### src/rtl/change_dispenser.sv
// change_dispenser: pays out change one coin at a time over a req/ack
// handshake with the coin hopper, largest denomination first.
//
// Flow: IDLE -> SELECT -> REQ -> WAIT_REL -> SELECT ... -> DONE -> IDLE.
// A hopper that never acknowledges within ACK_TIMEOUT cycles drives the
// block into ERR, which leaves a sticky err flag and the unpaid amount.
//
// Build option: CHANGE_RETRY_EN
//   undefined (default) - the first acknowledge timeout is a fault.
//   defined             - the first timeout of a coin attempt drops coin_req
//                         for one cycle and retries the same coin; only a
//                         second consecutive timeout is a fault.
//
// Every output is a flop; remain doubles as the display value while paying.

module change_dispenser #(
  parameter int AMT_W       = 6,
  parameter int COIN_HI     = 10,
  parameter int COIN_MID    = 5,
  parameter int COIN_LO     = 1,
  parameter int ACK_TIMEOUT = 15
) (
  input  logic             clk,
  input  logic             rst,
  input  logic             start,
  input  logic [AMT_W-1:0] change_amt,
  input  logic             coin_ack,
  output logic             coin_req,
  output logic [1:0]       coin_sel,
  output logic             busy,
  output logic             done,
  output logic             err,
  output logic [AMT_W-1:0] remain,
  output logic [3:0]       coins_out
);

  // Timeout counter only has to reach ACK_TIMEOUT-1 before it trips.
  localparam int TMO_W = (ACK_TIMEOUT > 1) ? $clog2(ACK_TIMEOUT + 1) : 1;

  localparam logic [AMT_W-1:0] HI_V     = AMT_W'(COIN_HI);
  localparam logic [AMT_W-1:0] MID_V    = AMT_W'(COIN_MID);
  localparam logic [AMT_W-1:0] LO_V     = AMT_W'(COIN_LO);
  localparam logic [AMT_W-1:0] AMT_ZERO = {AMT_W{1'b0}};

  localparam logic [TMO_W-1:0] TMO_ZERO = {TMO_W{1'b0}};
  localparam logic [TMO_W-1:0] TMO_ONE  = TMO_W'(1);
  localparam logic [TMO_W-1:0] TMO_LAST = TMO_W'(ACK_TIMEOUT - 1);

  localparam logic [1:0] SEL_LO  = 2'd0;
  localparam logic [1:0] SEL_MID = 2'd1;
  localparam logic [1:0] SEL_HI  = 2'd2;

  localparam logic [3:0] COINS_MAX = 4'd15;

  typedef enum logic [2:0] {
    S_IDLE     = 3'd0,
    S_SELECT   = 3'd1,
    S_REQ      = 3'd2,
    S_WAIT_REL = 3'd3,
    S_DONE     = 3'd4,
    S_ERR      = 3'd5
  } state_t;

  // Value in currency units of the coin encoded by sel.
  function automatic logic [AMT_W-1:0] coin_value(input logic [1:0] sel);
    case (sel)
      SEL_HI:  coin_value = HI_V;
      SEL_MID: coin_value = MID_V;
      SEL_LO:  coin_value = LO_V;
      default: coin_value = AMT_ZERO;
    endcase
  endfunction

  // Greedy pick: largest coin that still fits into the owed amount.
  // Because the pick never exceeds amt, remain can never underflow.
  function automatic logic [1:0] pick_coin(input logic [AMT_W-1:0] amt);
    if (amt >= HI_V) begin
      pick_coin = SEL_HI;
    end else if (amt >= MID_V) begin
      pick_coin = SEL_MID;
    end else begin
      pick_coin = SEL_LO;
    end
  endfunction

  // Coin count that sticks at its maximum instead of wrapping.
  function automatic logic [3:0] sat_inc(input logic [3:0] cnt);
    if (cnt == COINS_MAX) begin
      sat_inc = COINS_MAX;
    end else begin
      sat_inc = cnt + 4'd1;
    end
  endfunction

  state_t            state_q,     state_d;
  logic              coin_req_q,  coin_req_d;
  logic [1:0]        coin_sel_q,  coin_sel_d;
  logic              busy_q,      busy_d;
  logic              done_q,      done_d;
  logic              err_q,       err_d;
  logic [AMT_W-1:0]  remain_q,    remain_d;
  logic [3:0]        coins_out_q, coins_out_d;
  logic [TMO_W-1:0]  tmo_q,       tmo_d;
`ifdef CHANGE_RETRY_EN
  // Set once the current coin has already used its single retry.
  logic              retry_used_q, retry_used_d;
`endif

  // Next-state and next-output logic for the payout sequencer.
  always_comb begin
    state_d      = state_q;
    coin_req_d   = coin_req_q;
    coin_sel_d   = coin_sel_q;
    busy_d       = busy_q;
    done_d       = 1'b0;
    err_d        = err_q;
    remain_d     = remain_q;
    coins_out_d  = coins_out_q;
    tmo_d        = tmo_q;
`ifdef CHANGE_RETRY_EN
    retry_used_d = retry_used_q;
`endif

    case (state_q)
      S_IDLE: begin
        if (start) begin
          remain_d     = change_amt;
          coins_out_d  = 4'd0;
          err_d        = 1'b0;
          busy_d       = 1'b1;
`ifdef CHANGE_RETRY_EN
          retry_used_d = 1'b0;
`endif
          state_d      = S_SELECT;
        end else begin
          state_d = S_IDLE;
        end
      end

      S_SELECT: begin
        if (remain_q == AMT_ZERO) begin
          // Nothing (left) to pay: one-cycle done, busy drops with it.
          done_d  = 1'b1;
          busy_d  = 1'b0;
          state_d = S_DONE;
        end else begin
          coin_sel_d = pick_coin(remain_q);
          coin_req_d = 1'b1;
          tmo_d      = TMO_ZERO;
          state_d    = S_REQ;
        end
      end

      S_REQ: begin
        if (coin_ack) begin
          remain_d     = remain_q - coin_value(coin_sel_q);
          coins_out_d  = sat_inc(coins_out_q);
          coin_req_d   = 1'b0;
`ifdef CHANGE_RETRY_EN
          retry_used_d = 1'b0;
`endif
          state_d      = S_WAIT_REL;
        end else if (tmo_q == TMO_LAST) begin
          coin_req_d = 1'b0;
`ifdef CHANGE_RETRY_EN
          if (!retry_used_q) begin
            // Retry through SELECT: remain is unchanged, so the same coin
            // is picked again, coin_req is low for exactly one cycle and
            // the counter restarts on re-entry to REQ.
            retry_used_d = 1'b1;
            state_d      = S_SELECT;
          end else begin
            busy_d  = 1'b0;
            err_d   = 1'b1;
            state_d = S_ERR;
          end
`else
          busy_d  = 1'b0;
          err_d   = 1'b1;
          state_d = S_ERR;
`endif
        end else begin
          tmo_d = tmo_q + TMO_ONE;
        end
      end

      S_WAIT_REL: begin
        // A long ack is counted once; wait for the hopper to let go.
        if (!coin_ack) begin
          state_d = S_SELECT;
        end else begin
          state_d = S_WAIT_REL;
        end
      end

      S_DONE: begin
        state_d = S_IDLE;
      end

      S_ERR: begin
        // err and the unpaid remain stay put until the next start.
        state_d = S_IDLE;
      end

      default: begin
        coin_req_d = 1'b0;
        busy_d     = 1'b0;
        state_d    = S_IDLE;
      end
    endcase
  end

  // State and output registers with synchronous reset.
  always_ff @(posedge clk) begin
    if (rst) begin
      state_q      <= S_IDLE;
      coin_req_q   <= 1'b0;
      coin_sel_q   <= SEL_LO;
      busy_q       <= 1'b0;
      done_q       <= 1'b0;
      err_q        <= 1'b0;
      remain_q     <= AMT_ZERO;
      coins_out_q  <= 4'd0;
      tmo_q        <= TMO_ZERO;
`ifdef CHANGE_RETRY_EN
      retry_used_q <= 1'b0;
`endif
    end else begin
      state_q      <= state_d;
      coin_req_q   <= coin_req_d;
      coin_sel_q   <= coin_sel_d;
      busy_q       <= busy_d;
      done_q       <= done_d;
      err_q        <= err_d;
      remain_q     <= remain_d;
      coins_out_q  <= coins_out_d;
      tmo_q        <= tmo_d;
`ifdef CHANGE_RETRY_EN
      retry_used_q <= retry_used_d;
`endif
    end
  end

  assign coin_req  = coin_req_q;
  assign coin_sel  = coin_sel_q;
  assign busy      = busy_q;
  assign done      = done_q;
  assign err       = err_q;
  assign remain    = remain_q;
  assign coins_out = coins_out_q;

endmodule

### config.mk
export PLATFORM = ihp-sg13g2
export DESIGN_NAME = change_dispenser
export DESIGN_NICKNAME = d
export VERILOG_FILES = /design/src/rtl/change_dispenser.sv
export SDC_FILE = /design/constraint.sdc
export NUM_CORES = 1
export LEC_CHECK = 0
export BUFFER_PORTS_ARGS = -buffer_cell sg13g2_buf_2
export CAP_MARGIN = 10
export CELL_PAD_IN_SITES_DETAIL_PLACEMENT = 0
export CELL_PAD_IN_SITES_GLOBAL_PLACEMENT = 1
export CORE_MARGIN = 20
export CORE_UTILIZATION = 44
export CTS_CLUSTER_SIZE = 5
export DETAILED_ROUTE_END_ITERATION = 12
export HOLD_SLACK_MARGIN = 0.12
export PLACE_DENSITY_LB_ADDON = 0.05
export SKIP_LAST_GASP = 1
export SLEW_MARGIN = 20
export SYNTH_ARGS = -nofsm -noshare
export SYNTH_HDL_FRONTEND = slang
export SYNTH_SLANG_ARGS = --single-unit
### constraint.sdc
create_clock -name clk -period 1.5 [get_ports clk]
set_input_delay 0.15 -clock clk [delete_from_list [all_inputs] [get_ports clk]]
set_output_delay 0.15 -clock clk [all_outputs]
set_load 0.05 [all_outputs]
### ihp-sg13g2_excerpts/config.mk
# Excerpt of ihp-sg13g2/config.mk
# A value set with ?= is a default, which the design's own settings replace.
export DONT_USE_CELLS += \
sg13g2_lgcp_1 \
sg13g2_sighold \
sg13g2_slgcp_1 \
sg13g2_dfrbp_2
export MIN_ROUTING_LAYER    ?= Metal2
export MAX_ROUTING_LAYER    ?= Metal5
### ihp-sg13g2_excerpts/tech.lef
# Excerpt of ihp-sg13g2/lef/sg13g2_tech.lef
LAYER Metal2
  TYPE ROUTING ;
  DIRECTION VERTICAL ;
  PITCH 0.48 ;
  WIDTH 0.20 ;
END Metal2
LAYER Metal3
  TYPE ROUTING ;
  DIRECTION HORIZONTAL ;
  PITCH 0.42 ;
  WIDTH 0.20 ;
END Metal3
LAYER Metal4
  TYPE ROUTING ;
  DIRECTION VERTICAL ;
  PITCH 0.48 ;
  WIDTH 0.20 ;
END Metal4
LAYER Metal5
  TYPE ROUTING ;
  DIRECTION HORIZONTAL ;
  PITCH 0.42 ;
  WIDTH 0.20 ;
END Metal5
# Excerpt of ihp-sg13g2/lef/sg13g2_stdcell.lef
SITE CoreSite
  CLASS CORE ;
  SIZE 0.48 BY 3.78 ;
END CoreSite
### ihp-sg13g2_excerpts/setRC.tcl
# Excerpt of ihp-sg13g2/setRC.tcl
# kohm/um and pF/um, for estimates until the routed wires are extracted.
set_layer_rc -layer Metal2 -resistance 2.53519E-03 -capacitance 1.69121E-04
set_layer_rc -layer Metal3 -resistance 1.54329E-03 -capacitance 1.82832E-04
set_layer_rc -layer Metal4 -resistance 6.31424E-04 -capacitance 1.66454E-04
set_layer_rc -layer Metal5 -resistance 6.84051E-04 -capacitance 8.57431E-05
set_wire_rc -signal -resistance 2.07259E-03 -capacitance 1.73072E-04
set_wire_rc -clock -resistance 2.48603E-03 -capacitance 1.44812E-04
### ihp-sg13g2_excerpts/cells.lib
/* An excerpt, not the whole library; the values are those that the flow read. Cells: for some kinds
   of gate, the type with the most instances after synthesis (run 1). It also covers part of the
   worst setup path after synthesis (run 1). Delay tables are given for some arcs of that path, cut
   to the rows and columns near its slews and loads. Of an arc's conditions, only those that set its
   delay on the path are kept. Everything else is left out. */
/* ihp-sg13g2/lib/sg13g2_stdcell_typ_1p20V_25C.lib */
library (sg13g2_stdcell_typ_1p20V_25C) {
  delay_model : table_lookup;
  capacitive_load_unit (1,pf);
  leakage_power_unit : "1pW";
  time_unit : "1ns";
  voltage_unit : "1V";
  input_threshold_pct_fall : 50;
  input_threshold_pct_rise : 50;
  nom_temperature : 25;
  nom_voltage : 1.2;
  output_threshold_pct_fall : 50;
  output_threshold_pct_rise : 50;
  slew_lower_threshold_pct_fall : 20;
  slew_lower_threshold_pct_rise : 20;
  slew_upper_threshold_pct_fall : 80;
  slew_upper_threshold_pct_rise : 80;
  operating_conditions (sg13g2_stdcell_typ_1p20V_25C) {
    process : 1;
    temperature : 25;
    voltage : 1.2;
  }
  lu_table_template (TIMING_DELAY_7x7ds1) {
    variable_1 : input_net_transition;
    variable_2 : total_output_net_capacitance;
  }
  cell (sg13g2_a21oi_1) {
    area : 9.072;
    cell_leakage_power : 114.477;
    pin (Y) {
      direction : "output";
      function : "!((A1*A2)+B1)";
      max_capacitance : 0.3;
    }
    pin (A1) {
      direction : "input";
      capacitance : 0.00301392;
    }
    pin (A2) {
      direction : "input";
      capacitance : 0.00304949;
    }
    pin (B1) {
      direction : "input";
      capacitance : 0.00287829;
    }
  }
  cell (sg13g2_a22oi_1) {
    area : 10.8486;
    pin (Y) {
      direction : "output";
      function : "!((A1*A2)+(B1*B2))";
      max_capacitance : 0.3;
      timing () {
        related_pin : "A1";
        timing_sense : negative_unate;
        timing_type : combinational;
        when : "(A2 * B1)";
        cell_rise (TIMING_DELAY_7x7ds1) {
          index_1 ("0.0186, 0.0966");
          index_2 ("0.001, 0.0234");
          values ( \
            "0.0540753, 0.18555", \
            "0.082028, 0.218856" \
          );
        }
      }
    }
    pin (A1) {
      direction : "input";
      capacitance : 0.00310361;
    }
    pin (A2) {
      direction : "input";
      capacitance : 0.00309569;
    }
    pin (B1) {
      direction : "input";
      capacitance : 0.00303787;
    }
    pin (B2) {
      direction : "input";
      capacitance : 0.00301539;
    }
  }
  cell (sg13g2_buf_2) {
    area : 9.072;
    pin (X) {
      direction : "output";
      function : "A";
      max_capacitance : 0.6;
      timing () {
        related_pin : "A";
        timing_sense : positive_unate;
        timing_type : combinational;
        cell_fall (TIMING_DELAY_7x7ds1) {
          index_1 ("0.0186, 0.0966");
          index_2 ("0.001, 0.0468");
          values ( \
            "0.0610477, 0.122568", \
            "0.0973287, 0.160149" \
          );
        }
      }
    }
    pin (A) {
      direction : "input";
      capacitance : 0.00261926;
    }
  }
  cell (sg13g2_dfrbpq_1) {
    area : 48.9888;
    cell_leakage_power : 510.516;
    pin (Q) {
      direction : "output";
      function : "IQ";
      max_capacitance : 0.3;
      timing () {
        related_pin : "CLK";
        timing_sense : non_unate;
        timing_type : rising_edge;
        cell_fall (TIMING_DELAY_7x7ds1) {
          index_1 ("0.0186, 0.0966");
          index_2 ("0.0648, 0.108");
          values ( \
            "0.300859, 0.396453", \
            "0.338701, 0.434144" \
          );
        }
      }
    }
    pin (CLK) {
      direction : "input";
      capacitance : 0.00276968;
    }
    pin (D) {
      direction : "input";
      capacitance : 0.00141962;
    }
    pin (RESET_B) {
      direction : "input";
      capacitance : 0.00508666;
    }
    ff (IQ,IQN) {
      clear : "RESET_B'";
      clocked_on : "CLK";
      next_state : "D";
    }
  }
  cell (sg13g2_nand2_1) {
    area : 7.2576;
    cell_leakage_power : 81.2456;
    pin (Y) {
      direction : "output";
      function : "!(A*B)";
      max_capacitance : 0.3;
    }
    pin (A) {
      direction : "input";
      capacitance : 0.00288593;
    }
    pin (B) {
      direction : "input";
      capacitance : 0.00297812;
    }
  }
  cell (sg13g2_nand3_1) {
    area : 9.072;
    pin (Y) {
      direction : "output";
      function : "!(A*B*C)";
      max_capacitance : 0.3;
      timing () {
        related_pin : "B";
        timing_sense : negative_unate;
        timing_type : combinational;
        cell_fall (TIMING_DELAY_7x7ds1) {
          index_1 ("0.0186, 0.0966");
          index_2 ("0.001, 0.0234, 0.039");
          values ( \
            "0.0533148, 0.188643, 0.281644", \
            "0.0793009, 0.223065, 0.316535" \
          );
        }
      }
    }
    pin (A) {
      direction : "input";
      capacitance : 0.00287977;
    }
    pin (B) {
      direction : "input";
      capacitance : 0.00300949;
    }
    pin (C) {
      direction : "input";
      capacitance : 0.00297917;
    }
  }
  cell (sg13g2_nor2_1) {
    area : 7.2576;
    cell_leakage_power : 82.9235;
    pin (Y) {
      direction : "output";
      function : "!(A+B)";
      max_capacitance : 0.3;
    }
    pin (A) {
      direction : "input";
      capacitance : 0.00304068;
    }
    pin (B) {
      direction : "input";
      capacitance : 0.00291906;
    }
  }
  cell (sg13g2_o21ai_1) {
    area : 9.072;
    cell_leakage_power : 126.64;
    pin (Y) {
      direction : "output";
      function : "!((A1+A2)*B1)";
      max_capacitance : 0.3;
    }
    pin (A1) {
      direction : "input";
      capacitance : 0.00337155;
    }
    pin (A2) {
      direction : "input";
      capacitance : 0.0033406;
    }
    pin (B1) {
      direction : "input";
      capacitance : 0.00320963;
    }
  }
  cell (sg13g2_or4_1) {
    area : 14.5152;
    pin (X) {
      direction : "output";
      function : "(A+B+C+D)";
      max_capacitance : 0.3;
      timing () {
        related_pin : "C";
        timing_sense : positive_unate;
        timing_type : combinational;
        cell_fall (TIMING_DELAY_7x7ds1) {
          index_1 ("0.0186, 0.0966");
          index_2 ("0.001, 0.0234");
          values ( \
            "0.166238, 0.252877", \
            "0.191865, 0.279143" \
          );
        }
      }
    }
    pin (A) {
      direction : "input";
      capacitance : 0.00258785;
    }
    pin (B) {
      direction : "input";
      capacitance : 0.00249715;
    }
    pin (C) {
      direction : "input";
      capacitance : 0.00246439;
    }
    pin (D) {
      direction : "input";
      capacitance : 0.00238229;
    }
  }
}
# Cells and area after synthesis (run 1), for the excerpt's cell types
# synth_cell_usage
cell_type	count	total_area_um2
dfrbpq_1	23	1126.7
a21oi_1	23	208.7
nand2_1	15	108.9
nor2_1	15	108.9
o21ai_1	12	108.9
nand3_1	8	72.6
a22oi_1	4	43.4
buf_2	3	27.2
or4_1	2	29.0
other types (16)	83	851.0
all cells	188	2685.2

# Slew, load and delay along the worst setup path after synthesis (run 1)
# OpenSTA, ideal clock, no wires.
# synth_launch
path_type	register -> register
launch_clock_arrival_ns	0.0000
# synth_arcs
cell_type	pins	edges	in_slew_ns	fanout	load_pF	arc_delay_ns
dfrbpq_1	CLK->Q	rise->fall	0.0000	8	0.0697	0.3027
or2_1	A->X	fall->fall	0.2167	1	0.0026	0.1556
buf_2	A->X	fall->fall	0.0322	6	0.0162	0.0878
or4_1	C->X	fall->fall	0.0380	4	0.0118	0.2144
a22oi_1	A1->Y	fall->rise	0.0711	6	0.0191	0.1822
or4_1	C->X	rise->rise	0.1982	1	0.0031	0.1414
nand3_1	B->Y	rise->fall	0.0307	1	0.0014	0.0600
# synth_capture
arrival_ns	1.1440
required_ns	1.3744
setup_slack_ns	0.2304

==> results.json, run 1 <==
{
  "status": "finished clean",
  "tritoncts": "built",
  "num_vias": 1461,
  "route.final.wire_length_um": 5310,
  "cpLargestDelayFamily": "compound AO/OA/AOI/OAI gates",
  "crit_required_ps": 1560,
  "cts_root_buf": "sg13g2_buf_4",
  "hold_viol": 0,
  "die_area_sq_um": 14000,
  "power_leakage_nw": 159,
  "ctsHtreeMaxLevel": 2,
  "netlist_instances": 188,
  "grt_pass1_wl_um": 8520,
  "critPathSlowestCell": "sg13g2_a221oi_1",
  "drt-metal2-wl_um": 2840,
  "max_stage_delay_ps": 260,
  "cell_taking_the_most_area_after_synthesis": "sg13g2_dfrbpq_1",
  "maxUsedRoutingLayer": "Metal4",
  "critPathKind": "register to register",
  "critical_path.endpoint_type": "register",
  "synthesis.yosys.warnings": 1,
  "metal3_length_um": 2340,
  "final.setup.tns_ps": 0,
  "area_growth_syn_to_layout_pct": 19.2,
  "worst-path-buf-inv": 1,
  "max-slew-margin-rel_pct": 88.6,
  "grt.overflow.total": 0,
  "drtPass1Iterations": 4,
  "critical_path_maximum_fanout": 6,
  "report.final.setup_viol": 0,
  "ys_top_cells_by_area": "sg13g2_dfrbpq_1 (42%), sg13g2_a21oi_1 (7.8%), sg13g2_nand2_1 (4.1%)",
  "drt_iter0_markers": 66,
  "arrival_ps": 1350,
  "irDropWorstVdd_mv": 4.64,
  "post-route-drc-count": 0,
  "grt_start_max_net_pins": 9,
  "floorplan.initialDensity_pct": 48.1,
  "detail_route.vias_per_cell": 5.96,
  "cts.repair.resized": 0,
  "rsz_0062_raised_after_global_routing": "no",
  "insertion_delay_of_the_later_clocked_pin_in_the_worst_skew_pair_ps": 190,
  "commonest_cells_in_the_netlist": "sg13g2_a21oi_1 (23), sg13g2_dfrbpq_1 (23), sg13g2_nand2_1 (15), sg13g2_nor2_1 (15)",
  "initial_antenna_violation_count": 0,
  "ratio_of_cells_with_drive_above_1_in_the_final_layout_pct": 13.5,
  "layout.filler_cells": 331,
  "die_y_um": 118,
  "timing.clock.skew_ps": 4.58,
  "numPortBuffers": 25,
  "ys_ff_latch": 23,
  "worst_hold_slack_ps": 165,
  "post_layout_nonfiller_instances": 245,
  "synth-seq-area-share_pct": 42.0,
  "cts_sinks": 23,
  "track_usage_pct": 5.38,
  "detail-route-antenna-nets": 0,
  "drv_slew": 0,
  "postCtsSetupRepairBufs": 0,
  "cap_viol_max_count": 0,
  "post-route-min-period_ps": 1280,
  "synth.lib_cells_used.distinct": 25,
  "route.detailed.wl_per_inst_um": 21.7,
  "syn_area_per_cell_sq_um": 14.3,
  "dp.cells": 238,
  "cts.reportedPaths.clkPinSlew_ps": 50,
  "tap_cells": 0,
  "clock_tree.buffer_depth": 2,
  "place.gp.congestion": 0.476,
  "critical_path.startpoint_type": "register",
  "cts_made_buffers": 5,
  "rows": 19,
  "design_power_total_w": 0.00170,
  "netlist_area_sq_um": 2690,
  "diodes": 0,
  "power.density_nw_per_um2": 532,
  "placeableCoreArea_sq_um": 5580,
  "timing_worst_slew_pin_value_ps": 287,
  "horizontal_die_dimension_um": 118,
  "metal4RoutedLength_um": 132,
  "pins_over_their_fanout_limit": 0,
  "hold_path_class": "input pin to register",
  "timing.fmax_ghz": 0.779,
  "synth_largest_type_area_fraction_pct": 42.0,
  "top_level_ports": 26,
  "finalNetCount": 256,
  "synth_flop_cell": "sg13g2_dfrbpq_1",
  "grt_pass1_vias": 1440,
  "detailed_place_hpwl_um": 4160,
  "fin_crit_sh_pct": 85.6,
  "cp_cell_sequence": "buf_1, nor3_1, or2_1, a221oi_1, mux2_1, a21oi_1"
}
-- cells in the final DEF (no fill, tap or decap), drive strengths merged, types with 3 or more instances in the layout --
master / instances
and3: 3
dfrbpq: 23
nand3b: 4
a22oi: 4
and2: 5
buf: 45
nor4: 6
o21ai: 12
or2: 7
a221oi: 3
mux2: 6
a21oi: 23
nand2: 15
inv: 6
nor2: 16
nand3: 8
nor2b: 10
nor3: 12
a21o: 5
tiehi: 23
nand2b: 4
-- cell type report --
cell class | instances | area, sq um | share of cell area, %
Multi-Input combinational cell | 147 | 1430 | 44.7
Tie cell | 23 | 167 | 5.22
Clock buffer | 5 | 72.6 | 2.27
Timing Repair Buffer | 41 | 370 | 11.6
Sequential cell | 23 | 1130 | 35.2
Clock inverter | 1 | 5.44 | 0.170
Inverter | 5 | 27.2 | 0.850
-- where the power goes --
part	switching, W	total, W	internal (W)
combinational	0.000289	0.000482	0.000193
clock	0.000137	0.000262	0.000125
sequential	0.0000509	0.000959	0.000908
-- state kept, by name (all words and copies together) (netlist names) --
signal     flops
remain         6
tmo_q          4
coin_req       1
err            1
coins_out      4
done           1
coin_sel       2
busy           1
state_q        3
-- path summary, 6_finish.rpt --
kind,start,to,slack [ps],cells past startpoint
max reg2reg,remain[0]$_SDFFE_PP0P_,remain[5]$_SDFFE_PP0P_,220,6
max,remain[0]$_SDFFE_PP0P_,remain[5]$_SDFFE_PP0P_,220,6
min,start,state_q[0]$_SDFFE_PP0P_,170,3
min reg2reg,err$_SDFFE_PP0P_,err$_SDFFE_PP0P_,290,2
-- cell families after synthesis --
logic type      synth area share, %
mux                            4.05
simple gates                   31.8
other cells                   0.270
flops                          42.0
compound gates                 17.4
buf+inv                        4.46
-- metal layers --
metal / vias up / global-route usage, %
Metal1: 769 / -
Metal2: 663 / 13.8
Metal3: 29 / 8.41
Metal4: 0 / 0.0341
Metal5: - / 0
-- tightest hold or removal path: stages --
cell and delay [ps]:
sg13g2_buf_2 70, sg13g2_a21oi_1 70, sg13g2_nor4_1 40
-- stage by stage --
stage / setup slack, ps / instance area, sq um / utilization, %
after detailed placement: 259 / 3110 / 55.6
after CTS: 234 / 3200 / 57.3
after floorplan: 230 / 2840 / -
after global routing: 108 / 3200 / 57.3
after global placement: 294 / 3110 / 55.6
final: 216 / 3200 / 57.3
-- timing repair --
| item | in CTS | in global routing |
|---|---|---|
| hold buffers | 1 | 0 |
| endpoints found under the setup margin | 0 | 0 |
| endpoints found under the hold margin | 1 | 0 |
Note: power is estimated with default switching activity, not from simulation.
==> run 2, diff against run 1 <==
--- a/config.mk
+++ b/config.mk
@@ -9,8 +9,9 @@
 export CAP_MARGIN = 10
 export CELL_PAD_IN_SITES_DETAIL_PLACEMENT = 0
 export CELL_PAD_IN_SITES_GLOBAL_PLACEMENT = 1
-export CORE_MARGIN = 20
+export CORE_MARGIN = 18
 export CORE_UTILIZATION = 44
+export CTS_BUF_LIST = sg13g2_buf_4 sg13g2_buf_8 sg13g2_buf_16
 export CTS_CLUSTER_SIZE = 5
 export DETAILED_ROUTE_END_ITERATION = 12
 export HOLD_SLACK_MARGIN = 0.12
==> run 2 against run 1 <==
Net effect:
- worst hold slack improved by 12 ps
- non-clock buffer count is the same
- die area shrank 6.7%
- maximum frequency is 0.83% lower
- register-to-register slack barely moved
- critical path type unchanged
- highest routed layer is now Metal5
- total power about the same
- critical path depth is 1 lower
- core utilization shrank 2.9 points
- sequential power is essentially flat
- via count is 0.48% lower
- largest cell class unchanged
==> results.json, run 2 (synthesized netlist as in run 1, its figures left out) <==
{
  "status": "finished clean",
  "crit_required_ps": 1570,
  "final.setup.tns_ps": 0,
  "tap_cells": 0,
  "hold_path_class": "input pin to register",
  "pins_over_their_fanout_limit": 0,
  "tritoncts": "built",
  "rows": 20,
  "critical_path_maximum_fanout": 8,
  "commonest_cells_after_routing_fill_and_taps_aside": "sg13g2_buf_2 (25), sg13g2_a21oi_1 (23), sg13g2_dfrbpq_1 (23), sg13g2_tiehi (23)",
  "numPortBuffers": 25,
  "horizontal_die_dimension_um": 114,
  "critical_path.startpoint_type": "register",
  "most_common_cell_after_layout_fill_and_taps_aside": "sg13g2_buf_2",
  "fin_crit_sh_pct": 86.3,
  "track_usage_pct": 6.00,
  "post-route-drc-count": 0,
  "cts_sinks": 23,
  "die_area_sq_um": 13000,
  "timing.clock.skew_ps": 2.39,
  "irDropWorstVdd_mv": 2.42,
  "post-route-util_pct": 54.4,
  "place.gp.congestion": 0.457,
  "dp.cells": 238,
  "ctsHtreeMaxLevel": 2,
  "hold_viol": 0,
  "placeableCoreArea_sq_um": 5880,
  "top_level_ports": 26,
  "rsz_0062_raised_after_global_routing": "no",
  "cts.reportedPaths.clkPinSlew_ps": 40,
  "largest_reg_flops": 6,
  "worst_hold_slack_ps": 177,
  "route.detailed.wl_per_inst_um": 21.8,
  "post_layout_nonfiller_instances": 245,
  "drt_iter0_markers": 111,
  "arrival_ps": 1370,
  "die_y_um": 114,
  "grt_start_max_net_pins": 9,
  "detail_route.vias_per_cell": 5.93,
  "post-route-min-period_ps": 1290,
  "detail-route-antenna-nets": 0,
  "diodes": 0,
  "cts_root_buf": "sg13g2_buf_4",
  "insertion_delay_of_the_later_clocked_pin_in_the_worst_skew_pair_ps": 190,
  "grt_pass1_wl_um": 8700,
  "finalNetCount": 256,
  "critical_path.endpoint_type": "register",
  "layout.filler_cells": 360,
  "drv_slew": 0,
  "timing.fmax_ghz": 0.772,
  "power.density_nw_per_um2": 532,
  "cts_made_buffers": 5,
  "timing_worst_slew_pin_value_ps": 341,
  "initial_antenna_violation_count": 0,
  "route.final.wire_length_um": 5340,
  "ratio_of_cells_with_drive_above_1_in_the_final_layout_pct": 13.1,
  "critPathKind": "register to register",
  "report.final.setup_viol": 0,
  "clock_tree.buffer_depth": 2,
  "grt_pass1_vias": 1441,
  "drtPass1Iterations": 4,
  "floorplan.initialDensity_pct": 45.7,
  "grt.overflow.total": 0,
  "num_vias": 1454,
  "area_growth_syn_to_layout_pct": 19.1,
  "power_leakage_nw": 176,
  "max-slew-margin-rel_pct": 86.4,
  "detailed_place_hpwl_um": 4210,
  "cap_viol_max_count": 0
}
## run 2: path summary, 6_finish.rpt
path / startpoint / to / slack (ps) / depth (start not counted)
setup / recovery: remain[1]$_SDFFE_PP0P_ / tmo_q[2]$_SDFFE_PP0P_ / 210 / 5
hold / removal: start / state_q[0]$_SDFFE_PP0P_ / 180 / 3
hold reg to reg: err$_SDFFE_PP0P_ / err$_SDFFE_PP0P_ / 310 / 2
setup reg to reg: remain[1]$_SDFFE_PP0P_ / tmo_q[2]$_SDFFE_PP0P_ / 210 / 5
## run 2: power breakdown
part           internal (W)  total, W  switching (W)
clock              0.000125  0.000260       0.000135
sequential         0.000908  0.000956      0.0000484
combinational      0.000192  0.000484       0.000292
total               0.00122   0.00170       0.000476
## run 2: worst max-delay path: stages (launching register included)
cell and delay [ps]:
sg13g2_dfrbpq_1 240, sg13g2_or2_1 190, sg13g2_or4_1 250, sg13g2_a22oi_1 270, sg13g2_or4_1 170, sg13g2_nand3_1 70
## run 2: final cells by class
| cell class | count | area (sq um) | share of cell area, % |
|---|---|---|---|
| multi-input combinational | 147 | 1430 | 44.8 |
| sequential | 23 | 1130 | 35.2 |
| timing repair buffer | 41 | 368 | 11.5 |
| tie | 23 | 167 | 5.22 |
| clock buffer | 5 | 72.6 | 2.27 |
| inverter | 5 | 27.2 | 0.851 |
| clock inverter | 1 | 5.44 | 0.170 |
## run 2: timing repair
action,4_1_cts,5_1_grt
setup buffers,0,0
endpoints found under the hold margin,1,0
hold buffers,1,0
resized for setup,0,0
setup endpoints to repair,0,0
## run 2: layer usage
metal	routed length, um	GRT usage, %	up-vias	part of all wire, %
Metal1	-	-	777	-
Metal2	2970	15.5	652	56
Metal3	2270	9.24	20	43
Metal5	25	0	-	0.47
Metal4	65	0	5	1.2
## run 2: per-stage QoR
| stage | power, W | area (sq um) | worst slack [ps] |
|---|---|---|---|
| 2_1_floorplan | 0.00132 | 2840 | 230 |
| 3_3_place_gp | 0.00144 | 3100 | 276 |
| 3_5_place_dp | 0.00145 | 3100 | 241 |
| 4_1_cts | 0.00171 | 3200 | 224 |
| 5_1_grt | 0.00179 | 3200 | 106 |
| 6_report | 0.00170 | 3200 | 205 |
==> run 3, diff against run 2 <==
--- a/config.mk
+++ b/config.mk
@@ -12,10 +12,10 @@
 export CORE_MARGIN = 18
 export CORE_UTILIZATION = 44
 export CTS_BUF_LIST = sg13g2_buf_4 sg13g2_buf_8 sg13g2_buf_16
-export CTS_CLUSTER_SIZE = 5
+export CTS_CLUSTER_SIZE = 4
 export DETAILED_ROUTE_END_ITERATION = 12
 export HOLD_SLACK_MARGIN = 0.12
-export PLACE_DENSITY_LB_ADDON = 0.05
+export PLACE_DENSITY = 0.88
 export SKIP_LAST_GASP = 1
 export SLEW_MARGIN = 20
 export SYNTH_ARGS = -nofsm -noshare
==> run 3 against run 2 <==
Net effect:
- worst hold slack lost 8.3 ps
- clock-buffer cell count is the same
- sequential power is essentially flat
- critical path type unchanged
- sequential share of layout area grew 0.26 points
- combinational power shrank 4%
- cell count is the same
- routed wire length shrank 7.9%
- core utilization shrank 0.40 points
==> results.json, run 3 (synthesized netlist as in run 1, its figures left out) <==
{
  "dpl_cell_area_sq_um": 3100,
  "layout.filler_cells": 355,
  "post-route-drc-count": 0,
  "timing_worst_slew_pin_value_ps": 286,
  "cap_viol_max_count": 0,
  "rsz_0062_raised_after_global_routing": "no",
  "crit_required_ps": 1570,
  "grt_pass1_wl_um": 8010,
  "ratio_of_cells_with_drive_above_1_in_the_final_layout_pct": 13.1,
  "share_comb_of_total_power_pct": 27.7,
  "critPathKind": "register to register",
  "design_power_total_w": 0.00169,
  "irDropWorstVdd_mv": 4.17,
  "area_growth_syn_to_layout_pct": 18.2,
  "critical_path.startpoint_type": "register",
  "detail_route.vias_per_cell": 5.73,
  "insertion_delay_of_the_later_clocked_pin_in_the_worst_skew_pair_ps": 190,
  "cts_sinks": 23,
  "cts_made_buffers": 5,
  "crit-reg2reg-launch": "remain[1]$_SDFFE_PP0P_",
  "report.final.setup_viol": 0,
  "detail-route-antenna-nets": 0,
  "die_y_um": 114,
  "cts_root_buf": "sg13g2_buf_4",
  "drt_iter0_markers": 61,
  "fin_crit_sh_pct": 84.2,
  "initial_antenna_violation_count": 0,
  "die_area_sq_um": 13000,
  "power.share.clock_pct": 15.6,
  "critical_path.endpoint_type": "register",
  "top_level_ports": 26,
  "tritoncts": "built",
  "drv_slew": 0,
  "route.final.wire_length_um": 4920,
  "pins_over_their_fanout_limit": 0,
  "worstHoldStart": "start",
  "internal_power_w": 0.00122,
  "arrival_ps": 1330,
  "post-route-min-period_ps": 1260,
  "num_vias": 1404,
  "final.setup.tns_ps": 0,
  "tap_cells": 0,
  "diodes": 0,
  "cp_cell_sequence": "or2_1, or4_1, a22oi_1, or4_1, nand3_1",
  "placeableCoreArea_sq_um": 5880,
  "largest_reg_flops": 6,
  "most_common_cell_after_layout_fill_and_taps_aside": "sg13g2_buf_2",
  "rows": 20,
  "grt.overflow.total": 0,
  "drtPass1Iterations": 4,
  "critical_path_s_most_frequent_cell": "sg13g2_or4_1",
  "postLayoutCellArea_sq_um": 3180,
  "cts.repair.resized": 0,
  "max-slew-margin-rel_pct": 88.6,
  "switchingPower_w": 0.000467,
  "postCtsSetupRepairBufs": 0,
  "detailed_place_hpwl_um": 3920,
  "power.share.switching_pct": 27.7,
  "commonest_cells_after_routing_fill_and_taps_aside": "sg13g2_buf_2 (26), sg13g2_a21oi_1 (23), sg13g2_dfrbpq_1 (23), sg13g2_tiehi (23)",
  "grt_pass1_vias": 1439,
  "fraction_of_metal2_tracks_used_by_global_routing_pct": 12.9,
  "finalNetCount": 256,
  "route.detailed.wl_per_inst_um": 20.1,
  "power.density_nw_per_um2": 531,
  "seq_power_share_pct": 56.7,
  "horizontal_die_dimension_um": 114,
  "grt_start_max_net_pins": 9,
  "place.gp.congestion": 0.480,
  "clock_tree.buffer_depth": 2,
  "critical_path.startpoint": "remain[1]$_SDFFE_PP0P_",
  "critical_path_maximum_fanout": 8,
  "globalRoutemetal3Util_pct": 9.44,
  "grt_peak_use_layer": "Metal2",
  "ctsHtreeMaxLevel": 2,
  "track_usage_pct": 5.50,
  "timing.clock.skew_ps": 3.16,
  "floorplan.initialDensity_pct": 45.7,
  "timing.fmax_ghz": 0.791,
  "status": "finished clean",
  "hold_path_class": "input pin to register",
  "numPortBuffers": 25,
  "hold_viol": 0,
  "critPathSlowestCell": "sg13g2_or4_1",
  "max_stage_delay_ps": 250,
  "metal4_usage_pct": 0,
  "cts.reportedPaths.clkPinSlew_ps": 50,
  "power_leakage_nw": 177,
  "ctsHoldBuffers": 0
}
## run 3: routing by layer
metal,vias to the layer above,wire [um]
Metal5,-,0
Metal4,0,43
Metal3,14,2270
Metal2,618,2600
Metal1,772,-
## run 3: stage by stage
step	hold WS (ps)	std cells	worst slack, ps	util, %
after detailed placement	290	239	241	52.7
after global routing	183	245	150	54.0
final	169	245	236	54.0
after floorplan	273	210	230	-
after global placement	281	239	304	52.7
after CTS	165	245	233	54.0
## run 3: final timing paths
check | to | slack, ps | cells past startpoint
worst max-delay path | tmo_q[2]$_SDFFE_PP0P_ | 240 | 5
worst min-delay path | state_q[0]$_SDFFE_PP0P_ | 170 | 3
worst max register to register | tmo_q[2]$_SDFFE_PP0P_ | 240 | 5
worst min register to register | tmo_q[3]$_SDFFE_PP0P_ | 300 | 2
## run 3: layout make-up
| type | instances | area (sq um) | area share, % |
|---|---|---|---|
| Clock buffer | 5 | 72.6 | 2.29 |
| Clock inverter | 1 | 5.44 | 0.171 |
| Inverter | 5 | 27.2 | 0.857 |
| Multi-Input combinational cell | 147 | 1430 | 45.1 |
| Sequential cell | 23 | 1130 | 35.5 |
| Tie cell | 23 | 167 | 5.26 |
| Timing Repair Buffer | 41 | 345 | 10.9 |
## run 3: power by group through the flow
stage                     Clock, W  Combinational [W]  Sequential, W
after global routing      0.000295           0.000514       0.000962
after CTS                 0.000273           0.000468       0.000956
after floorplan                  0           0.000293        0.00102
after detailed placement         0           0.000467       0.000967
after global placement           0           0.000467       0.000967
final                     0.000263           0.000467       0.000956
## run 3: worst max-delay path: cells and delay by family, from the launching register on
| family | cells | cell delay [ps] |
|---|---|---|
| AND/OR/NAND/NOR | 4 | 660 |
| AO/OA/AOI/OAI | 1 | 230 |
| flip-flops | 1 | 240 |
